File: src/rtl/arbiter_out_credit_pkg.sv
// Shared router definitions: one-hot direction encoding and credit defaults.
// Used by the output-side arbiter and its credit counter.
package arbiter_out_credit_pkg;

    localparam int DEF_CREDIT_W   = 2;
    localparam int DEF_CREDIT_MAX = 3;

    // Same one-hot encoding as the input-side arbiter.
    typedef enum logic [5:0] {
        IDLE  = 6'b000001,
        North = 6'b000010,
        East  = 6'b000100,
        West  = 6'b001000,
        South = 6'b010000,
        Local = 6'b100000
    } dir_t;

    function automatic dir_t idx2dir(input logic [2:0] i);
        dir_t d;
        case (i)
            3'd0:    d = North;
            3'd1:    d = East;
            3'd2:    d = West;
            3'd3:    d = South;
            3'd4:    d = Local;
            default: d = IDLE;
        endcase
        return d;
    endfunction

endpackage

File: src/rtl/arbiter_out_credit_credit_counter.sv
// Downstream credit tracker for one output port.
// Sticky error flags a credit returned while already full.
module credit_counter
    import arbiter_out_credit_pkg::*;
#(
    parameter int CREDIT_W   = DEF_CREDIT_W,
    parameter int CREDIT_MAX = DEF_CREDIT_MAX
) (
    input  logic                clk,
    input  logic                reset,
    input  logic                credit_in,
    input  logic                grant_any,
    output logic [CREDIT_W-1:0] credit_cnt,
    output logic                credit_err
);

    localparam logic [CREDIT_W-1:0] L_MAX = CREDIT_W'(CREDIT_MAX);

    logic [CREDIT_W-1:0] r_cnt;
    logic                r_err;

    always_ff @(posedge clk or negedge reset) begin
        if (!reset) begin
            r_cnt <= L_MAX;
            r_err <= 1'b0;
        end else if (credit_in && !grant_any) begin
            if (r_cnt == L_MAX) begin
                r_err <= 1'b1;
            end else begin
                r_cnt <= r_cnt + 1'b1;
            end
        end else if (!credit_in && grant_any) begin
            r_cnt <= r_cnt - 1'b1;
        end
    end

    assign credit_cnt = r_cnt;
    assign credit_err = r_err;

endmodule

File: src/rtl/arbiter_out_credit.sv
// Output-port arbiter: rotating-priority owner FSM with credit-gated,
// zero-latency one-hot grants.
module arbiter_out_credit
    import arbiter_out_credit_pkg::*;
#(
    parameter int CREDIT_W   = DEF_CREDIT_W,
    parameter int CREDIT_MAX = DEF_CREDIT_MAX
) (
    input  logic                clk,
    input  logic                reset,
    input  logic                X_N_Y,
    input  logic                X_E_Y,
    input  logic                X_W_Y,
    input  logic                X_S_Y,
    input  logic                X_L_Y,
    input  logic                credit_in,
    output logic                grant_Y_N,
    output logic                grant_Y_E,
    output logic                grant_Y_W,
    output logic                grant_Y_S,
    output logic                grant_Y_L,
    output logic [CREDIT_W-1:0] credit_cnt,
    output logic                credit_err
);

    dir_t       r_state;
    dir_t       w_next;
    logic [4:0] w_req;
    logic [2:0] w_start;
    logic [3:0] w_sum;
    logic [2:0] w_idx;
    logic       w_found;
    logic       w_ok;
    logic       w_grant_any;

    assign w_req = {X_L_Y, X_S_Y, X_W_Y, X_E_Y, X_N_Y};

    always_ff @(posedge clk or negedge reset) begin
        if (!reset) begin
            r_state <= IDLE;
        end else begin
            r_state <= w_next;
        end
    end

    // Current owner heads the priority list; invalid codes behave as Local.
    always_comb begin
        w_start = 3'd4;
        case (r_state)
            IDLE, North: w_start = 3'd0;
            East:        w_start = 3'd1;
            West:        w_start = 3'd2;
            South:       w_start = 3'd3;
            default:     w_start = 3'd4;
        endcase
    end

    always_comb begin
        w_next  = r_state;
        w_found = 1'b0;
        w_sum   = 4'd0;
        w_idx   = 3'd0;
        for (int k = 0; k < 5; k++) begin
            w_sum = {1'b0, w_start} + 4'(k);
            w_idx = (w_sum >= 4'd5) ? 3'(w_sum - 4'd5) : w_sum[2:0];
            if (!w_found && w_req[w_idx]) begin
                w_found = 1'b1;
                w_next  = idx2dir(w_idx);
            end
        end
    end

    assign w_ok = reset && (credit_cnt != '0);

    assign grant_Y_N = w_ok && X_N_Y && (w_next == North);
    assign grant_Y_E = w_ok && X_E_Y && (w_next == East);
    assign grant_Y_W = w_ok && X_W_Y && (w_next == West);
    assign grant_Y_S = w_ok && X_S_Y && (w_next == South);
    assign grant_Y_L = w_ok && X_L_Y && (w_next == Local);

    assign w_grant_any = grant_Y_N | grant_Y_E | grant_Y_W
                       | grant_Y_S | grant_Y_L;

    credit_counter #(
        .CREDIT_W   (CREDIT_W),
        .CREDIT_MAX (CREDIT_MAX)
    ) u_credit (
        .clk        (clk),
        .reset      (reset),
        .credit_in  (credit_in),
        .grant_any  (w_grant_any),
        .credit_cnt (credit_cnt),
        .credit_err (credit_err)
    );

endmodule
File: config.mk
export PLATFORM = asap7
export DESIGN_NAME = arbiter_out_credit
export DESIGN_NICKNAME = d
export VERILOG_FILES = /design/src/rtl/arbiter_out_credit_pkg.sv /design/src/rtl/arbiter_out_credit_credit_counter.sv /design/src/rtl/arbiter_out_credit.sv
export SDC_FILE = /design/constraint.sdc
export NUM_CORES = 1
export LEC_CHECK = 0
export ABC_AREA = 1
export BUFFER_PORTS_ARGS = -buffer_cell BUFx2_ASAP7_75t_R
export CAP_MARGIN = 10
export CORE_MARGIN = 1.2
export CORE_UTILIZATION = 45
export CORNER = TC
export CTS_CLUSTER_SIZE = 8
export DETAILED_ROUTE_END_ITERATION = 10
export HOLD_SLACK_MARGIN = 15.0
export PLACE_DENSITY = 0.69
export REMOVE_ABC_BUFFERS = 1
export SLEW_MARGIN = 15
export SYNTH_ARGS = -nofsm -noshare
export SYNTH_HDL_FRONTEND = slang
export SYNTH_SLANG_ARGS = --single-unit
File: constraint.sdc
# times in ps, capacitances in fF
create_clock -name clk -period 490 [get_ports clk]
set_clock_uncertainty 20 [all_clocks]
set_input_delay 73.5 -clock clk [delete_from_list [all_inputs] [get_ports clk]]
set_output_delay 73.5 -clock clk [all_outputs]
set_load 2 [all_outputs]
==> results of run 1 <==
[power breakdown]
group	internal (mW)	total, mW	switching, mW	leakage (nW)
Sequential	0.0320	0.0409	0.00895	1.55
Combinational	0.254	0.561	0.307	37.3
Clock	0.00824	0.0160	0.00780	0.273
Total	0.294	0.618	0.323	39.2
[through the flow]
step / instances / setup slack [ps] / TNS, ps / hold WS (ps) / cell area [µm²]
2_1_floorplan: 249 / -125.3 / -974.7 / 26.83 / 27.19
3_3_place_gp: 387 / -28.13 / -181.3 / 35.82 / 36.19
3_5_place_dp: 387 / -31.26 / -216.4 / 37.14 / 36.19
4_1_cts: 412 / -63.06 / -369.9 / 27.99 / 39.09
5_1_grt: 416 / -83.90 / -607.0 / 25.45 / 39.64
6_report: 416 / -59.38 / -422.1 / 26.66 / 39.64
[cell usage after synthesis]
master	n	area [µm²]
AND2x4	1	0.1458
OA21x2	4	0.4082
AND5x1	1	0.1166
NAND2x2	8	1.166
AOI221x1	1	0.2041
INVx5	1	0.1021
XOR2x2	2	0.3208
NOR2x1	36	3.149
AO22x1	1	0.1312
INVx2	2	0.1166
AO21x1	6	0.5249
TIEHIx1	1	0.04374
INVx1	37	1.618
NOR3x1	3	0.4811
NAND2x1	40	3.499
AOI22x1	1	0.1458
NOR2x2	5	0.7290
DFFASRHQNx1	9	3.412
AND2x2	12	1.050
BUFx3	2	0.1750
OAI22x1	3	0.4374
OAI21x1	32	3.732
NAND3x1	8	1.283
NOR3x2	3	0.8748
NAND3x2	2	0.5832
AOI21x1	22	2.566
BUFx6f	1	0.1458
[worst max path at each step]
stage                         startpoint                                  to  slack (ps)  cells after the start
floorplan           r_state[1]$_DFF_PN0_  u_credit.credit_cnt[1]$_DFFE_PN1P_        -125                     17
global placement    r_state[0]$_DFF_PN1_                           grant_Y_L         -28                     15
detailed placement  r_state[1]$_DFF_PN0_  u_credit.credit_cnt[0]$_DFFE_PN1P_         -31                     18
CTS                 r_state[0]$_DFF_PN1_                           grant_Y_E         -63                     16
global route        r_state[1]$_DFF_PN0_                           grant_Y_N         -84                     16
finish              r_state[1]$_DFF_PN0_                           grant_Y_W         -59                     16
[cell type report]
type	instances	area, µm²
clock buffers	4	0.2916
tie cells	9	0.3937
multi-input cells	192	22.16
repair buffers	106	9.871
well taps	56	1.633
flip-flops and latches	9	3.412
inverters	40	1.881
fillers	333	18.74
[registers in the layout (all words and copies together), names as in the netlist]
name                 cells
u_credit.credit_err      1
r_state                  6
u_credit.credit_cnt      2
[kinds of logic (layout without fill, tap and decap cells)]
family / count (synthesis) / after routing
compound gates: 70 / 70
flops: 9 / 9
xor+xnor: 2 / 2
other cells: 1 / 9
buf+inv: 43 / 150
simple gates: 119 / 120
[worst max-delay path, stage by stage (launching register included)]
cell	delay (ps)
DFFASRHQNx1	76
NAND2x2	30
NOR2x2	26
NAND2x2	22
BUFx6f	22
NAND2x2	11
INVx2	11
AOI21x1	12
OAI21x1	26
NOR2x2	30
NAND3x2	28
NOR2x2	26
AND2x4	27
AOI21x1	20
NAND2x2	17
INVx5	9
BUFx6f	16
[repair_timing]
item	4_1_cts	5_1_grt
setup buffers	20	4
pin swaps	27	16
resized for setup	16	5
gates cloned	1	0
endpoints found under the hold margin	6	0
endpoints found under the setup margin	8	8
hold buffers	1	0
[layer usage]
| layer | vias up | wire (µm) | global-route usage |
|---|---|---|---|
| M1 | 1003 | - | - |
| M2 | 1359 | 235 | 0.1823 |
| M3 | 133 | 364 | 0.1862 |
| M4 | 20 | 54 | 0.009615 |
| M5 | 0 | 9 | 0.009159 |
| M6 | 0 | 0 | 0 |
| M7 | - | 0 | 0 |
==> flow_summary.json, run 1 <==
{
  "cp-start-kind": "register",
  "violations": "negative setup slack",
  "synth_seq_cells": 9,
  "cts-root-buf": "BUFx2",
  "synth_simple_gate_area_share": 0.4815,
  "slew_violations": 0,
  "postRouteAntennaNets": 0,
  "crit_required_ps": 397,
  "num_io_pins": 16,
  "powerDensity_nw_per_um2": 15580,
  "wl_per_cell_um": 1.596,
  "power_leakage_nw": 39.17,
  "io_buffer_count": 15,
  "row_count": 28,
  "path_class": "reg -> out",
  "initialDrtViolationCount": 17,
  "die_x_um": 10.17,
  "final_common_cell": "BUFx3",
  "post-route-drc-count": 0,
  "synth_compound_area_frac": 0.3001,
  "diodes": 0,
  "syn2layout_area_growth_pct": 45.94,
  "track_usage": 0.08150,
  "ys_warn_count": 1,
  "grt_pass1_vias": 2379,
  "hold_path_class": "in -> async",
  "rsz0062_at_grt": "yes",
  "drive_gt1_frac": 0.4444,
  "clock_sinks": 9,
  "synthAdderAreaFrac": 0,
  "core_area_um2": 58.38,
  "vias_per_cell": 6.046,
  "initial_core_util": 0.4653,
  "synth_comb_area_leader": "simple AND/OR/NAND/NOR gates",
  "min_period_ps": 549.4,
  "clock_path_buffers": 2,
  "rrSetupSlack_ps": -47,
  "cts.reportedPaths.clkPinSlew_ps": 19,
  "fmax_mhz": 1820,
  "cts_buffers": 3,
  "avgSynthCellArea_um2": 0.1113,
  "post-route-util": 0.6791,
  "die_h_um": 10.17,
  "yosysSeqAreaShare": 0.1256,
  "syn_inst": 244,
  "mostFrequentLayoutCells": "82 x BUFx3, 35 x INVx1, 35 x NAND2x1",
  "gp_congestion": 0.5937,
  "grt_pass1_wl_um": 1083,
  "arrival_ps": 456,
  "clock_latency_ps": 39,
  "yosysUniqueCellTypes": 27,
  "ir_worst_vdd_mv": 3.164,
  "worstMarginPinSlew_ps": 61.86,
  "tritoncts": "built",
  "timing.rr.end": "u_credit.credit_cnt[0]$_DFFE_PN1P_",
  "grt-ovfl-total": 0,
  "wl_um": 664,
  "cap_violations": 0,
  "hold_violations": 0,
  "status": "finished, violations left",
  "yosys.area_share.xor_xnor": 0.01181,
  "fin_crit_sh": 1.121,
  "rr_startpoint": "r_state[2]$_DFF_PN0_",
  "drtPass1Iterations": 3,
  "p_total_mw": 0.6176,
  "grt_max_degree": 11,
  "crit_fanout": 5,
  "max_slew_margin": 0.8067,
  "vias": 2515,
  "syn-cell-area_um2": 27.16,
  "cts_max_level": 1,
  "fin_ws_ps": -59.38,
  "die_area_um2": 103.4,
  "setup_viol": 8,
  "num-nets-final": 369,
  "critPathCaptureType": "output port",
  "reg2reg_depth": 21,
  "dp_hpwl_um": 529.5
}
Power figures use the tool's default switching activity.
==> inputs of run 2 (changes only) <==
REMOVE_ABC_BUFFERS = not set   (was 1)
==> run 2 against run 1 <==
The run still ends with negative setup slack unresolved; flip-flop and latch count is the same; global-route usage shrank 0.057 points; worst setup slack lost 2.9 ps; worst hold slack gained 0.14 ps; clock-buffer cell count is the same; critical path type unchanged; critical endpoint is now grant_Y_L.
==> flow_summary.json, run 2 (synthesis gave the netlist of run 1 again) <==
{
  "status": "finished, violations left",
  "arrival_ps": 459,
  "rsz0062_at_grt": "yes",
  "clock_path_buffers": 2,
  "row_count": 28,
  "initialDrtViolationCount": 14,
  "dp_hpwl_um": 539.9,
  "num_io_pins": 16,
  "p_total_mw": 0.6358,
  "powerDensity_nw_per_um2": 15750,
  "drtPass1Iterations": 4,
  "die_area_um2": 103.4,
  "gp_congestion": 0.6072,
  "post-route-drc-count": 0,
  "critPathCaptureType": "output port",
  "violations": "negative setup slack",
  "timing.rr.end": "u_credit.credit_cnt[0]$_DFFE_PN1P_",
  "seq_area_um2": 3.412,
  "wl_um": 651,
  "hold_path_class": "in -> async",
  "grt_pass1_wl_um": 1070,
  "core_area_um2": 58.38,
  "grt_max_degree": 11,
  "placed_cells": 389,
  "setup_viol": 8,
  "cap_violations": 0,
  "die_x_um": 10.17,
  "cts.reportedPaths.clkPinSlew_ps": 17,
  "fillCellCount": 326,
  "tritoncts": "built",
  "regMostFlops": "r_state",
  "whs_ps": 26.80,
  "hold_violations": 0,
  "clock_latency_ps": 39,
  "drive_gt1_frac": 0.4654,
  "mostFrequentLayoutCells": "79 x BUFx3, 33 x INVx1, 33 x NOR2x1",
  "startpoint": "r_state[0]$_DFF_PN1_",
  "initial_core_util": 0.4653,
  "power_leakage_nw": 40.33,
  "max_slew_margin": 0.8030,
  "path_class": "reg -> out",
  "num-nets-final": 370,
  "vias": 2445,
  "multi_input_area_um2": 22.58,
  "grt-ovfl-total": 0,
  "postRouteAntennaNets": 0,
  "reg2reg_depth": 19,
  "worstMarginPinSlew_ps": 63.04,
  "io_buffer_count": 15,
  "cp-start-kind": "register",
  "rr_startpoint": "r_state[0]$_DFF_PN1_",
  "grt_pass1_vias": 2323,
  "syn2layout_area_growth_pct": 48.57,
  "final_common_cell": "BUFx3",
  "rrSetupSlack_ps": -42,
  "diodes": 0,
  "stdcell_count": 417,
  "clock_sinks": 9,
  "cts_max_level": 1,
  "crit_required_ps": 397,
  "dpl_cell_area_um2": 36.36,
  "cts-root-buf": "BUFx2",
  "cts_buffers": 3,
  "finalInstanceArea_um2": 40.36,
  "track_usage": 0.08093,
  "min_period_ps": 552.3,
  "crit_fanout": 5,
  "fin_ws_ps": -62.28,
  "fmax_mhz": 1811,
  "ir_worst_vdd_mv": 3.366,
  "wl_per_cell_um": 1.561,
  "slew_violations": 0,
  "vias_per_cell": 5.863,
  "cp-endpoint": "grant_Y_L",
  "fin_crit_sh": 1.127,
  "largest_register_ffs": 6,
  "dpl_worst_slack_ps": -37.55,
  "die_h_um": 10.17
}
## run 2: per-stage QoR
stage / utilization / setup TNS [ps]
after detailed placement: 0.6229 / -239.4
after floorplan: - / -463.4
after global routing: 0.6913 / -543.0
final: 0.6913 / -408.3
after CTS: 0.6796 / -365.6
after global placement: 0.6229 / -211.2
## run 2: final cells by class
cell class                      count  share of cell area
Tap cell                           56             0.04046
Inverter                           40             0.04733
Clock buffer                        4            0.007225
Sequential cell                     9             0.08454
Multi-Input combinational cell    192              0.5596
Timing Repair Buffer              107              0.2511
Tie cell                            9            0.009754
## run 2: critical path: stages (launching register included)
cell	delay, ps
DFFASRHQNx1	75
NAND2x2	31
NOR2x2	26
NAND2x2	26
BUFx6f	23
NAND2x2	11
INVx2	11
AOI21x1	12
OAI21x1	23
NOR2x2	28
NAND3x2	31
NOR2x2	25
AND2x2	29
AOI21x1	24
NOR3x2	19
BUFx6f	21
## run 2: repair_timing
action	in CTS	in global routing
endpoints found under the hold margin	6	0
endpoints found under the setup margin	8	8
hold buffers	1	0
gates resized for setup	26	6
gates cloned	1	0
pin swaps	31	13
setup buffers	17	5
## run 2: how the worst min path moves through the flow
stage                                    startpoint                         endpoint  slack (ps)  cells past startpoint
floorplan                                     reset             r_state[0]$_DFF_PN1_          27                      0
global placement    u_credit.credit_err$_DFFE_PN0P_  u_credit.credit_err$_DFFE_PN0P_          36                      1
detailed placement  u_credit.credit_err$_DFFE_PN0P_  u_credit.credit_err$_DFFE_PN0P_          36                      1
CTS                                           reset             r_state[2]$_DFF_PN0_          27                      2
global route                                  reset  u_credit.credit_err$_DFFE_PN0P_          27                      2
finish                                        reset  u_credit.credit_err$_DFFE_PN0P_          27                      2
## run 2: where the power goes
group / switching, mW / total, mW / internal, mW / leakage, nW
Sequential: 0.00847 / 0.0405 / 0.0320 / 1.55
Clock: 0.00720 / 0.0154 / 0.00823 / 0.273
Combinational: 0.312 / 0.580 / 0.268 / 38.5
## run 2: metal layers
| layer | part of all wire | wire length, µm | up-vias | global-route usage |
|---|---|---|---|---|
| M2 | 0.38 | 245 | 1327 | 0.1776 |
| M3 | 0.55 | 357 | 101 | 0.1874 |
| M1 | - | - | 1003 | - |
| M4 | 0.060 | 39 | 14 | 0.01002 |
| M5 | 0.012 | 8 | 0 | 0.009159 |
| M6 | 0 | 0 | 0 | 0 |
| M7 | 0 | 0 | - | 0 |
==> inputs of run 3 (changes only) <==
SLEW_MARGIN = 10   (was 15)
TNS_END_PERCENT = 30   (was not set)
==> run 3 against run 2 <==
The flow still finishes with violations (negative setup slack); cell area is essentially flat; non-clock buffer count grew 1; total power grew 1.3%; via count grew 5.5%; register-to-register slack lost 9 ps; sequential power grew 2%; final cell count grew 0.48%; routed wire length grew 7.4%; critical path type unchanged.
==> flow_summary.json, run 3 (synthesis gave the netlist of run 1 again) <==
{
  "status": "finished, violations left",
  "violations": "negative setup slack",
  "tritoncts": "built",
  "vias": 2580,
  "regMostFlops": "r_state",
  "mostFrequentLayoutCells": "85 x BUFx3, 33 x NAND2x1, 32 x INVx1, 32 x OAI21x1, 30 x NOR2x1",
  "die_h_um": 10.17,
  "fin_tns_setup_ps": -436.1,
  "ir_worst_vdd_mv": 3.020,
  "fin_ws_ps": -69.70,
  "grt_max_degree": 11,
  "finalInstanceArea_um2": 40.37,
  "grt_pass1_wl_um": 1120,
  "postRouteAntennaNets": 0,
  "diodes": 0,
  "clock_latency_ps": 39,
  "num_io_pins": 16,
  "timing.rr.end": "u_credit.credit_cnt[0]$_DFFE_PN1P_",
  "p_clk_frac": 0.025,
  "row_count": 28,
  "cp_slowest_stage_delay_ps": 75,
  "p_total_mw": 0.6438,
  "die_area_um2": 103.4,
  "drtPass1Iterations": 4,
  "die_x_um": 10.17,
  "whs_ps": 27.82,
  "hold_path_class": "in -> async",
  "pwr-share-seq": 0.064,
  "wl_um": 699,
  "track_usage": 0.08619,
  "core_area_um2": 58.38,
  "initialDrtViolationCount": 24,
  "crit_required_ps": 397,
  "dpl_cell_area_um2": 35.93,
  "hold_violations": 0,
  "critPathCaptureType": "output port",
  "fillCellCount": 286,
  "crit_chain": "BUFx3, INVx4, NAND2x2, NOR3x2, NOR2x2, NAND2x2, BUFx6f, OAI21x1, OAI21x1, NOR2x2, BUFx3, NAND3x2, NOR2x1, NOR2x2, OAI21x1, AOI21x1, BUFx3",
  "p_sw_mw": 0.3385,
  "cp_top_family": "simple AND/OR/NAND/NOR gates",
  "cts_buffers": 3,
  "path_class": "reg -> out",
  "grt-ovfl-total": 0,
  "largest_register_ffs": 6,
  "arrival_ps": 466,
  "rrSetupSlack_ps": -51,
  "drive_gt1_frac": 0.4738,
  "dp_hpwl_um": 552.5,
  "vias_per_cell": 6.158,
  "gp_congestion": 0.5302,
  "initial_core_util": 0.4653,
  "fmax_mhz": 1787,
  "clock_sinks": 9,
  "wl_per_cell_um": 1.668,
  "multi_input_area_um2": 22.74,
  "seq_area_um2": 3.412,
  "p_int_mw": 0.3053,
  "syn2layout_area_growth_pct": 48.63,
  "min_period_ps": 559.7,
  "cts-root-buf": "BUFx2",
  "max_slew_margin": 0.8314,
  "rr_startpoint": "r_state[2]$_DFF_PN0_",
  "reg2reg_depth": 21,
  "power_leakage_nw": 39.38,
  "cp-start-kind": "register",
  "cts.reportedPaths.clkPinSlew_ps": 18,
  "fin_crit_sh": 1.142,
  "crit_fanout": 6,
  "slew_violations": 0,
  "setup_viol": 8,
  "final_common_cell": "BUFx3",
  "worstMarginPinSlew_ps": 53.95,
  "num-nets-final": 372,
  "grt_pass1_vias": 2398,
  "cap_violations": 0,
  "rsz0062_at_grt": "yes",
  "io_buffer_count": 15,
  "post-route-util": 0.6916,
  "powerDensity_nw_per_um2": 15950,
  "comb_power_share": 0.911,
  "crit_buf_inv": 5,
  "slowest_stage": "DFFASRHQNx1",
  "post-route-drc-count": 0,
  "cts_max_level": 1,
  "clock_path_buffers": 2,
  "swShare": 0.5257
}
==> run 3: per-layer routing <==
layer,wire length [µm],part of all wire,global-route usage
M2,244,0.35,0.1908
M3,375,0.54,0.1920
M4,67,0.096,0.01322
M5,12,0.017,0.01540
M6,0,0,0
M7,0,0,0
==> run 3: metrics by stage <==
step | setup WS, ps | instances
3_5_place_dp | -48.30 | 386
4_1_cts | -65.74 | 412
5_1_grt | -81.87 | 419
2_1_floorplan | -77.45 | 252
6_report | -69.70 | 419
3_3_place_gp | -45.10 | 386
==> run 3: worst max-delay path by stage <==
stage                                               endpoint  slack, ps  cells past startpoint            startpoint
after global placement                             grant_Y_L        -45                     15  r_state[0]$_DFF_PN1_
after CTS                                          grant_Y_L        -66                     14  r_state[1]$_DFF_PN0_
after detailed placement                           grant_Y_L        -48                     15  r_state[0]$_DFF_PN1_
final                                              grant_Y_E        -70                     17  r_state[2]$_DFF_PN0_
after global routing                               grant_Y_E        -82                     15  r_state[5]$_DFF_PN0_
after floorplan           u_credit.credit_cnt[1]$_DFFE_PN1P_        -77                     17  r_state[1]$_DFF_PN0_
==> run 3: power by group through the flow <==
| stage | combinational (mW) | clock [mW] | sequential [mW] |
|---|---|---|---|
| 2_1_floorplan | 0.333 | 0 | 0.0418 |
| 3_3_place_gp | 0.479 | 0 | 0.0412 |
| 3_5_place_dp | 0.481 | 0 | 0.0414 |
| 4_1_cts | 0.551 | 0.0159 | 0.0406 |
| 5_1_grt | 0.609 | 0.0167 | 0.0419 |
| 6_report | 0.587 | 0.0158 | 0.0413 |
==> run 3: cell type report <==
cell class / count / area share
tie cells: 9 / 0.009751
flip-flops and latches: 9 / 0.08451
clock buffers: 4 / 0.007223
repair buffers: 108 / 0.2467
multi-input cells: 193 / 0.5634
well taps: 56 / 0.04045
inverters: 40 / 0.04803
==> run 3: repair_timing <==
action,4_1_cts,5_1_grt
gates cloned,2,0
hold buffers,1,0
hold endpoints to repair,6,0
pin swaps,35,28
resized for setup,19,12
setup buffers,19,7
endpoints found under the setup margin,8,8
